`config.mk`:
```
export PLATFORM = ihp-sg13g2
export DESIGN_NAME = td4_core
export DESIGN_NICKNAME = d
export VERILOG_FILES = /design/src/rtl/td4_core.sv
export SDC_FILE = /design/constraint.sdc
export NUM_CORES = 1
export LEC_CHECK = 0
export BUFFER_PORTS_ARGS = -buffer_cell sg13g2_buf_2
export CAP_MARGIN = 20
export CORE_MARGIN = 17
export CORE_UTILIZATION = 40
export DETAILED_ROUTE_END_ITERATION = 8
export GPL_TIMING_DRIVEN = 0
export PLACE_DENSITY = 0.7
export SYNTH_ARGS = -nofsm -noshare
export SYNTH_HDL_FRONTEND = slang
export SYNTH_SLANG_ARGS = --single-unit
```
`constraint.sdc`:
```
create_clock -name CLK -period 1.3 [get_ports CLK]
set_input_delay 0.26 -clock CLK [delete_from_list [all_inputs] [get_ports CLK]]
set_output_delay 0.26 -clock CLK [all_outputs]
set_load 0.005 [all_outputs]
```
`src/rtl/td4_core.sv`:
```
// TD4 4-bit CPU core: one instruction per CE-qualified edge, PC drives the external ROM.
// Optional macro TD4_HALT_EN: a JMP to its own address halts the core until reset.
module td4_core (
    input  logic       CLK,
    input  logic       RST_N,
    input  logic       CE,
    output logic [3:0] ROM_A,
    input  logic [7:0] ROM_Q,
    input  logic [3:0] IN_PORT,
    output logic [3:0] OUT_PORT,
    output logic       CARRY,
    output logic       HALT
);

    typedef enum logic [3:0] {
        OP_ADD_A = 4'b0000,
        OP_MOV_AB = 4'b0001,
        OP_IN_A  = 4'b0010,
        OP_MOV_A = 4'b0011,
        OP_MOV_BA = 4'b0100,
        OP_ADD_B = 4'b0101,
        OP_IN_B  = 4'b0110,
        OP_MOV_B = 4'b0111,
        OP_OUT_B = 4'b1001,
        OP_OUT_I = 4'b1011,
        OP_JNC   = 4'b1110,
        OP_JMP   = 4'b1111
    } opcode_e;

    logic [3:0] pc_q, pc_d;
    logic [3:0] a_q, a_d;
    logic [3:0] b_q, b_d;
    logic [3:0] out_q, out_d;
    logic       c_q, c_d;
    logic       run;
    logic       jmp_self;

    logic [3:0] opcode;
    logic [3:0] imm;
    logic [4:0] sum_a;
    logic [4:0] sum_b;

    assign opcode = ROM_Q[7:4];
    assign imm    = ROM_Q[3:0];
    assign sum_a  = {1'b0, a_q} + {1'b0, imm};
    assign sum_b  = {1'b0, b_q} + {1'b0, imm};
    assign jmp_self = (opcode == OP_JMP) && (imm == pc_q);

`ifdef TD4_HALT_EN
    logic halted_q, halted_d;

    assign run  = CE && !halted_q;
    assign HALT = halted_q;

    always_comb begin
        halted_d = halted_q;
        if (run && jmp_self) begin
            halted_d = 1'b1;
        end
    end

    always_ff @(posedge CLK) begin
        if (!RST_N) begin
            halted_q <= 1'b0;
        end else begin
            halted_q <= halted_d;
        end
    end
`else
    // Without halt support a JMP to self just re-executes every edge.
    logic unused_jmp_self;

    assign unused_jmp_self = jmp_self;
    assign run  = CE;
    assign HALT = 1'b0;
`endif

    always_comb begin
        pc_d  = pc_q;
        a_d   = a_q;
        b_d   = b_q;
        out_d = out_q;
        c_d   = c_q;
        if (run) begin
            pc_d = pc_q + 4'd1;
            c_d  = 1'b0;
            case (opcode)
                OP_ADD_A:  {c_d, a_d} = sum_a;
                OP_ADD_B:  {c_d, b_d} = sum_b;
                OP_MOV_A:  a_d = imm;
                OP_MOV_B:  b_d = imm;
                OP_MOV_AB: a_d = b_q;
                OP_MOV_BA: b_d = a_q;
                OP_IN_A:   a_d = IN_PORT;
                OP_IN_B:   b_d = IN_PORT;
                OP_OUT_B:  out_d = b_q;
                OP_OUT_I:  out_d = imm;
                OP_JMP:    pc_d = imm;
                // JNC tests the carry left by the previous instruction.
                OP_JNC:    if (!c_q) pc_d = imm;
                default:   ;
            endcase
        end
    end

    always_ff @(posedge CLK) begin
        if (!RST_N) begin
            pc_q  <= 4'd0;
            a_q   <= 4'd0;
            b_q   <= 4'd0;
            out_q <= 4'd0;
            c_q   <= 1'b0;
        end else begin
            pc_q  <= pc_d;
            a_q   <= a_d;
            b_q   <= b_d;
            out_q <= out_d;
            c_q   <= c_d;
        end
    end

    assign ROM_A    = pc_q;
    assign OUT_PORT = out_q;
    assign CARRY    = c_q;

endmodule
```
==> results of run 1 <==
==> worst reg2reg max path: stages, from the launching register on <==
cell and delay [ns]:
dfrbpq_1 0.26, a22oi_1 0.12, o21ai_1 0.21, nand3_1 0.15
a21oi_1 0.10, nand3b_1 0.08
==> registers in the layout, summed over array words and instances (netlist names) <==
signal and flops:
CARRY 1, OUT_PORT 4, ROM_A 4, a_q 4, b_q 4
==> how the worst min path moves through the flow <==
stage	start	to	slack [ns]	cells after the start
after CTS	RST_N	a_q[3]$_SDFFE_PN0P_	0.26	3
after detailed placement	OUT_PORT[0]$_SDFFE_PN0P_	OUT_PORT[0]$_SDFFE_PN0P_	0.29	2
after floorplan	OUT_PORT[0]$_SDFFE_PN0P_	OUT_PORT[0]$_SDFFE_PN0P_	0.28	2
final	RST_N	a_q[3]$_SDFFE_PN0P_	0.26	3
after global routing	RST_N	a_q[3]$_SDFFE_PN0P_	0.25	3
after global placement	OUT_PORT[0]$_SDFFE_PN0P_	OUT_PORT[0]$_SDFFE_PN0P_	0.29	2
==> final cells by class <==
type	instances	area, um2	share of cell area (%)
timing repair buffer	28	239.5	7.710
inverter	6	34.47	1.110
sequential	17	832.8	26.81
multi-input combinational	158	1622	52.22
tie	18	130.6	4.206
buffer	11	157.9	5.082
clock buffer	5	72.58	2.336
clock inverter	3	16.33	0.5257
==> Yosys cell counts (all sizes together) <==
library cell	n
nand2	20
tielo	1
nor4	1
a21oi	25
tiehi	1
nor2b	6
o21ai	14
nand4	1
and3	4
and4	2
mux4	1
nand2b	8
dfrbpq	17
nand3b	5
a21o	4
nand3	6
xor2	2
and2	10
or2	3
inv	6
buf	11
nor3	2
nor2	20
or3	1
a221oi	1
a22oi	8
xnor2	3
mux2	11
==> cells by family (layout without fill, tap and decap cells) <==
group / after synthesis / count (layout) / synth area share (%)
multiplexers: 12 / 12 / 8.999
XOR/XNOR: 5 / 5 / 2.727
AO/OA/AOI/OAI: 52 / 52 / 19.28
other: 2 / 18 / 0.5454
AND/OR/NAND/NOR: 89 / 89 / 29.93
flip-flops: 17 / 17 / 31.29
buffers and inverters: 17 / 53 / 7.226
==> metal layers <==
layer / part of all wire [%] / global-route usage (%) / up-vias
Metal3: 41 / 8.545 / 39
Metal5: 0 / 0 / -
Metal4: 4.1 / 0.2119 / 0
Metal2: 55 / 15.93 / 652
Metal1: - / - / 774
==> power groups by stage <==
stage	clock, W	sequential (W)	combinational, W
3_5_place_dp	0	0.000756	0.000194
5_1_grt	0.000328	0.000750	0.000219
3_3_place_gp	0	0.000757	0.000187
2_1_floorplan	0	0.000751	0.000138
4_1_cts	0.000302	0.000748	0.000195
6_report	0.000293	0.000748	0.000198
==> through the flow <==
| stage | utilization, % | cell area (um2) | TNS [ns] |
|---|---|---|---|
| after floorplan | - | 2778 | 0 |
| final | 48.24 | 3106 | 0 |
| after global routing | 48.24 | 3106 | 0 |
| after global placement | 45.96 | 2959 | 0 |
| after CTS | 48.24 | 3106 | 0 |
| after detailed placement | 46.86 | 3017 | -0.004186 |
==> key figures, run 1 <==
Final layout
  • Non-filler cells, final: between 200 and 250
  • # fillers: a little over 400
  • Commonest non-fill, non-tap cells in the layout: buf_2, a21oi_1, nand2_1, nor2_1
  • Synth-to-Final Area Change: 16.70%
  • Layout Nets: 260
  • Diodes inserted: 0
  • Share of cells above drive strength 1: between 10% and 20%

Synth
  • Syn Area/Cell: 13.72 um2
  • Synthesized flop and latch total: 17
  • Synth warn: 1
  • Mapped Area: roughly 2700 um2
  • Post-synthesis sequential area ratio: between 30 and 40%
  • Top post-synthesis cells by area: dfrbpq_1, a21oi_1, mux2_1
  • Post-Syn Instances: about 190
  • Synth cell types: 37
  • Post-synth top area share: approximately 31%
  • Area leader, netlist: dfrbpq_1

Route
  • DRT Pass-1 Iters: 4
  • Drt initial violations: slightly below 70
  • Drt total wl: 5528 um
  • Remaining routing DRC violations: 0
  • Wire length on Metal2: 3056 um
  • DR WL Metal4: between 200 and 250 um
  • Drt via density: a little under 6
  • Post-route ant nets: 0
  • Metal3 Wirelength: 2243 um
  • Via count: about 1.5k
  • Drt wl/cell: about 22 um

Critical path
  • Worst path depth: 8
  • Critical path, cell by cell: buf_2, buf_8, buf_1, nor2b_2, nor2b_2, nand2b_1, mux2_1, a21oi_1
  • Startpoint types: input pin
  • WP buf/inv: 3
  • Setup slack, reg-to-reg: ~0.26 ns
  • CP Launch Point: ROM_Q[4]
  • Critical R2R Launch: b_q[0]$_SDFFE_PN0P_
  • CP endpoint: b_q[2]$_SDFFE_PN0P_
  • CP arrival: 1.19 ns
  • Top delay family on crit path: simple AND/OR/NAND/NOR gates
  • Reg2reg path depth: 5
  • Most frequent CP cell: nor2b_2
  • Reg2reg end: b_q[3]$_SDFFE_PN0P_
  • Crit. End Element: register
  • Critical path's largest stage delay: between 0.15 and 0.2 ns
  • Max FO, Critical Path: 8
  • Critical path type: in -> reg
  • Critical path data required time: between 1 and 1.5 ns
  • Slowest CP cell: nor2b_2

Timing
  • Max-fanout violation count: 0
  • Fin. Hold Viols: 0
  • Hold Slack: between 0.2 and 0.3 ns
  • Final setup margin: between 0.15 and 0.2 ns
  • Final slew viol count: 0
  • RSZ-0062 raised after global routing: no
  • Final Cycle Share: between 80% and 90%
  • Highest clock rate: between 800 and 900 MHz
  • Normalized max-slew margin: between 80 and 90%
  • Worst-margin pin slew: 0.2779 ns
  • Clk_skew: between 0.006 and 0.007 ns
  • Fin crit period: between 1 and 1.5 ns
  • Final setup violation count: 0

Power
  • Seq pwr share: between 60% and 70%
  • Max VDD drop: around 3.4 mV
  • Switch share: between 20% and 30%
  • Clk pwr share: between 20% and 30%
  • LEAKAGE: roughly 220 nW
  • Comb power frac: between 15 and 20%
  • Power Density: about 400 nW/um2
  • Cell internal pwr: just under 0.001 W
  • Pwr Total: 0.001239 W
  • Net Sw Power: 0.0002641 W

Job
  • Max Cap Viol: 0

Min path
  • Hold crit path type: in -> reg

Die
  • Total die area: roughly 13000 um2
  • Boundary Pins: 25
  • Die width: 115.6 um
  • N_taps: 0
  • Initial Util: between 40% and 50%
  • # rows: 21
  • Die height: 115.6 um
  • Core area: 6439 um2

CTS
  • Sink Count: 17
  • Post-CTS Hold Buffers: 0
  • Post-CTS Setup Inserts: 0
  • Worst-path clk slew: ~0.050 ns
  • Skew-Pair Late Insertion Delay: ~0.19 ns
  • Root buf cell: buf_4
  • CTS tree: built
  • CTS Buf Count: 5
  • Max clock buf depth: 2
  • CTS H-tree depth: 2
  • CTS-repair resized insts: 0

Global routing
  • First-pass GRT wire length: 9100 um
  • Largest net degree at the start of global routing: 9
  • All-Layer GR Usage: 5.916%
  • Initial antenna violation count: 0
  • Grt total ovfl: 0
  • Vias in the first global route: roughly 1.4k

Place
  • Post-DP HPWL: 4320 um
  • Port buffer count: 20
  • Final GP Congestion: about 0.45
  • Dpl ws: -0.004186 ns
  • DP Cell Count: 238

Status
  • Status: finished, final reports clean
No activity file was read; power rests on OpenSTA's default activity.
==> inputs of run 2 (changes only) <==
--- a/config.mk
+++ b/config.mk
@@ -12,3 +12,2 @@
 export DETAILED_ROUTE_END_ITERATION = 8
-export GPL_TIMING_DRIVEN = 0
 export PLACE_DENSITY = 0.7
==> constraint.sdc (replaced) <==
create_clock -name CLK -period 1.3 [get_ports CLK]
set_input_delay 0.065 -clock CLK [delete_from_list [all_inputs] [get_ports CLK]]
set_output_delay 0.065 -clock CLK [all_outputs]
set_load 0.005 [all_outputs]
==> run 2 against run 1 <==
  * Critical path depth down 3
  * Die area did not move
  * Clock power decreased by 2%
  * Register-to-register slack about the same
  * Core utilization shrank 1.9 points
  * Flip-flop and latch count stayed put
  * Non-clock buffer count down 7
  * Maximum frequency up 9.2%
  * Sequential power barely moved
  * Power down 1.9%
  * Count of clock-buffer cells in the layout did not move
  * Final cell count down 2.8%
  * Largest cell class unchanged
  * Highest routed layer unchanged
==> key figures, run 2 (synthesized netlist as in run 1, its figures left out) <==
Status
  • Status: finished, final reports clean

CTS
  • CTS-repair resized insts: 0
  • Skew-Pair Late Insertion Delay: 0.19 ns
  • Sink Count: 17
  • CTS H-tree depth: 2
  • Max clock buf depth: 2
  • Worst-path clk slew: ~0.040 ns
  • Post-CTS Hold Buffers: 0
  • Root buf cell: buf_4
  • CTS tree: built
  • Post-CTS Setup Inserts: 0
  • CTS Buf Count: 5

Critical path
  • Startpoint types: register
  • Slowest CP cell: dfrbpq_1
  • CP arrival: 1.10 ns
  • Critical path type: reg -> reg
  • Max FO, Critical Path: 6
  • Crit. End Element: register
  • Critical path, cell by cell: a22oi_1, o21ai_1, nand3_1, a21oi_1, nand3b_1
  • Critical path data required time: 1.37 ns
  • WP buf/inv: 0
  • Critical path's largest stage delay: between 0.2 and 0.3 ns
  • Top delay family on crit path: compound AO/OA/AOI/OAI gates

Global routing
  • Initial antenna violation count: 0
  • All-Layer GR Usage: under 10%
  • Vias in the first global route: 1329
  • Largest net degree at the start of global routing: 9
  • Grt total ovfl: 0
  • First-pass GRT wire length: just over 8000 um

Timing
  • Max-fanout violation count: 0
  • Final slew viol count: 0
  • Setup TNS: 0 ns
  • Final setup violation count: 0
  • Final Cycle Share: 79.31%
  • Normalized max-slew margin: 88.99%
  • RSZ-0062 raised after global routing: no
  • Fin crit period: 1.031 ns
  • Worst-margin pin slew: approximately 0.28 ns
  • Fin. Hold Viols: 0
  • Clk_skew: 0.003546 ns
  • Highest clock rate: just under 1000 MHz

Final layout
  • Commonest non-fill, non-tap cells in the layout: a21oi_1, buf_2, nand2_1, nor2_1
  • Diodes inserted: 0
  • Final core occ: between 40 and 50%
  • Register Area: between 800 and 900 um2
  • Most common cell after layout, fill and taps aside: a21oi_1
  • Share of cells above drive strength 1: between 10% and 20%
  • Synth-to-Final Area Change: 12.07%
  • Layout Nets: about 250
  • Multi-input gate area: around 1600 um2
  • # fillers: 410

Route
  • Remaining routing DRC violations: 0
  • Metal3 Wirelength: 2154 um
  • Wire length on Metal2: 2795 um
  • Drt initial violations: 67
  • Via count: about 1.4k
  • Drt via density: 6.004
  • Drt total wl: between 5000 and 6000 um
  • Post-route ant nets: 0
  • DR WL Metal4: ~150 um
  • Top layer reached by signal wires: Metal4
  • DRT Pass-1 Iters: 4
  • Drt wl/cell: approximately 21 um

Power
  • Switch share: a little over a fifth
  • Power Density: between 400 and 500 nW/um2
  • Net Sw Power: 0.0002528 W
  • Pwr Total: approximately 0.0012 W
  • Cell internal pwr: 0.0009619 W
  • LEAKAGE: 225.0 nW
  • Seq pwr share: about three fifths
  • Clk pwr share: 23.5%
  • Comb power frac: between 10% and 20%
  • Max VDD drop: around 3.7 mV

Die
  • # rows: 21
  • Total die area: between 10000 and 15000 um2
  • N_taps: 0
  • Die height: between 100 and 150 um
  • Core area: 6439 um2
  • Initial Util: between 40% and 50%
  • Boundary Pins: 25
  • Die width: between 100 and 150 um

Min path
  • Hold crit path type: in -> reg

Job
  • Max Cap Viol: 0

Place
  • Post-DP HPWL: ~3900 um
  • Final GP Congestion: around 0.45
  • Port buffer count: 23
-- run 2: changes by cell type in the layout (fill, tap and decap cells not counted) --
cell	delta
buf_1	-3
buf_16	-1
buf_2	-1
buf_8	-2
-- run 2: tightest hold or removal path, stage by stage --
cell and delay [ns]:
buf_2 0.09, o21ai_1 0.05, a21oi_1 0.03
-- run 2: final timing paths --
path | end | start | depth (start not counted) | slack [ns]
setup / recovery | b_q[3]$_SDFFE_PN0P_ | b_q[1]$_SDFFE_PN0P_ | 5 | 0.27
hold / removal | a_q[3]$_SDFFE_PN0P_ | RST_N | 3 | 0.08
setup reg to reg | b_q[3]$_SDFFE_PN0P_ | b_q[1]$_SDFFE_PN0P_ | 5 | 0.27
hold reg to reg | OUT_PORT[2]$_SDFFE_PN0P_ | OUT_PORT[2]$_SDFFE_PN0P_ | 2 | 0.31
-- run 2: layout make-up --
type / instances / share of cell area [%]
inverter: 6 / 1.156
timing repair buffer: 32 / 9.185
sequential: 17 / 27.92
clock inverter: 3 / 0.5474
tie: 18 / 4.380
clock buffer: 5 / 2.433
multi-input combinational: 158 / 54.38
-- run 2: per-stage QoR --
step	setup WS, ns	hold WS (ns)	instance area (um2)	instances
after detailed placement	0.2236	0.2730	2894	231
after floorplan	0.4338	0.1521	2778	210
after global placement	0.2562	0.2769	2894	231
after global routing	0.1900	0.08094	2983	239
final	0.2689	0.08040	2983	239
after CTS	0.2725	0.07239	2983	239
-- run 2: power groups by stage --
stage | logic, W | registers, W | clock network, W
global placement | 0.000178 | 0.000756 | 0
CTS | 0.000179 | 0.000748 | 0.000294
finish | 0.000181 | 0.000748 | 0.000286
global route | 0.000200 | 0.000750 | 0.000318
floorplan | 0.000138 | 0.000751 | 0
detailed placement | 0.000178 | 0.000756 | 0
-- run 2: per-layer routing --
layer	GRT usage (%)	up-vias
Metal5	0	-
Metal4	0	0
Metal3	7.785	29
Metal2	14.23	649
Metal1	-	757
==> inputs of run 3 (changes only) <==
clock period = 1 ns   (was 1.3 ns; I/O delays follow)
==> run 3 against run 2 <==
  * Core utilization up 1.4 points
  * Cell area increased by 3.0%
  * Count of clock-buffer cells in the layout did not move
  * Final cell count up 4.2%
==> key figures, run 3 (synthesized netlist as in run 1, its figures left out) <==
Critical path
  • Critical path, cell by cell: a22oi_1, o21ai_1, and3_1, a22oi_1, a21oi_1
  • Critical path type: reg -> reg
  • WP buf/inv: 0
  • Slowest CP cell: dfrbpq_1
  • Crit. End Element: register
  • Max FO, Critical Path: 4
  • Startpoint types: register
  • Critical path's largest stage delay: 0.21 ns
  • Critical path data required time: between 1 and 1.5 ns
  • Most frequent CP cell: a22oi_1
  • Top delay family on crit path: compound AO/OA/AOI/OAI gates
  • CP arrival: 1.00 ns

Final layout
  • Share of cells above drive strength 1: 16.06%
  • Layout Nets: ~260
  • Commonest non-fill, non-tap cells in the layout: buf_2, a21oi_1, nand2_1, nor2_1
  • Diodes inserted: 0
  • # fillers: 431
  • Synth-to-Final Area Change: 15.47%
  • Most common cell after layout, fill and taps aside: buf_2

Timing
  • Fin crit period: 0.9332 ns
  • Clk_skew: ~0.0084 ns
  • Fin. Hold Viols: 0
  • Final slew viol count: 0
  • Worst-margin pin slew: 0.1899 ns
  • Max-fanout violation count: 0
  • Final setup margin: around 0.067 ns
  • Final Cycle Share: a little over 90%
  • Final setup violation count: 0
  • RSZ-0062 raised after global routing: no
  • Normalized max-slew margin: 92.43%
  • Highest clock rate: ~1100 MHz
  • Setup TNS: 0 ns

Global routing
  • Largest net degree at the start of global routing: 9
  • Vias in the first global route: 1426
  • First-pass GRT wire length: around 8500 um
  • All-Layer GR Usage: 5.613%
  • Initial antenna violation count: 0
  • Grt total ovfl: 0

Die
  • Die width: about 120 um
  • Core area: around 6400 um2
  • Die height: ~120 um
  • Boundary Pins: 25
  • Total die area: around 13000 um2
  • N_taps: 0
  • Initial Util: between 40% and 50%
  • # rows: 21

CTS
  • Root buf cell: buf_4
  • Worst-path clk slew: 0.05 ns
  • Post-CTS Setup Inserts: 0
  • CTS-repair resized insts: 0
  • CTS Buf Count: 5
  • Max clock buf depth: 2
  • CTS H-tree depth: 2
  • Skew-Pair Late Insertion Delay: 0.19 ns
  • Post-CTS Hold Buffers: 0
  • CTS tree: built
  • Sink Count: 17

Power
  • Power Density: roughly 520 nW/um2
  • Net Sw Power: roughly 0.00034 W
  • LEAKAGE: roughly 210 nW
  • Switch share: 21.42%
  • Comb power frac: 15.5%
  • Pwr Total: around 0.0016 W
  • Max VDD drop: around 3.0 mV
  • Cell internal pwr: around 0.0013 W
  • Clk pwr share: about a quarter
  • Seq pwr share: 60.4%

Route
  • Via count: roughly 1.5k
  • Drt initial violations: between 90 and 100
  • Drt via density: a little under 6
  • Post-route ant nets: 0
  • Drt total wl: ~5300 um
  • DR WL Metal4: roughly 150 um
  • Drt wl/cell: approximately 21 um
  • Metal3 Wirelength: around 2100 um
  • DRT Pass-1 Iters: 4
  • Remaining routing DRC violations: 0
  • Wire length on Metal2: 3013 um

Job
  • Max Cap Viol: 0

Min path
  • Hold crit path type: in -> reg

Status
  • Status: finished, final reports clean

Place
  • Final GP Congestion: between 0.4 and 0.5
  • Port buffer count: 23
  • Post-DP HPWL: 4174 um
  • Dpl ws: roughly 0.064 ns
## run 3: cell types whose count changed in the layout (fill, tap and decap cells not counted), sizes merged
cell	delta
buf	+10
## run 3: per-stage QoR
step                instances  instance area [um2]  util, %  hold slack (ns)
finish                    249                 3074    47.73          0.05188
global route              249                 3074    47.73          0.06468
CTS                       249                 3063    47.56          0.04587
detailed placement        241                 2974    46.18           0.2574
global placement          241                 2974    46.18           0.2631
floorplan                 210                 2778        -           0.1371
## run 3: final timing paths
path / start / slack, ns / depth (start not counted) / end
setup / recovery: b_q[1]$_SDFFE_PN0P_ / 0.07 / 5 / CARRY$_SDFFE_PN0P_
hold / removal: RST_N / 0.05 / 3 / a_q[3]$_SDFFE_PN0P_
setup reg to reg: b_q[1]$_SDFFE_PN0P_ / 0.07 / 5 / CARRY$_SDFFE_PN0P_
hold reg to reg: OUT_PORT[2]$_SDFFE_PN0P_ / 0.30 / 2 / OUT_PORT[2]$_SDFFE_PN0P_
## run 3: worst register-to-register path, stage by stage (launching register included)
cell      delay, ns
dfrbpq_1       0.21
a22oi_1        0.08
o21ai_1        0.20
and3_1         0.17
a22oi_1        0.07
a21oi_1        0.08
## run 3: layer usage
metal / up-vias / track usage [%] / part of all wire, %
Metal2: 646 / 15.01 / 57
Metal1: 781 / - / -
Metal5: - / 0 / 0
Metal3: 23 / 8.231 / 40
Metal4: 0 / 0.1412 / 2.8
## run 3: layout make-up
type	count	area (um2)	area share (%)
multi-input cells	158	1628	52.95
flip-flops and latches	17	836.4	27.21
repair buffers	42	355.6	11.57
tie cells	18	130.6	4.250
clock buffers	5	72.58	2.361
inverters	6	34.47	1.122
clock inverters	3	16.33	0.5313
## run 3: power by group through the flow
| stage | logic [W] | clock network, W | registers [W] |
|---|---|---|---|
| 2_1_floorplan | 0.000179 | 0 | 0.000976 |
| 3_3_place_gp | 0.000245 | 0 | 0.000978 |
| 3_5_place_dp | 0.000244 | 0 | 0.000979 |
| 4_1_cts | 0.000246 | 0.000403 | 0.000966 |
| 5_1_grt | 0.000276 | 0.000428 | 0.000970 |
| 6_report | 0.000248 | 0.000385 | 0.000968 |
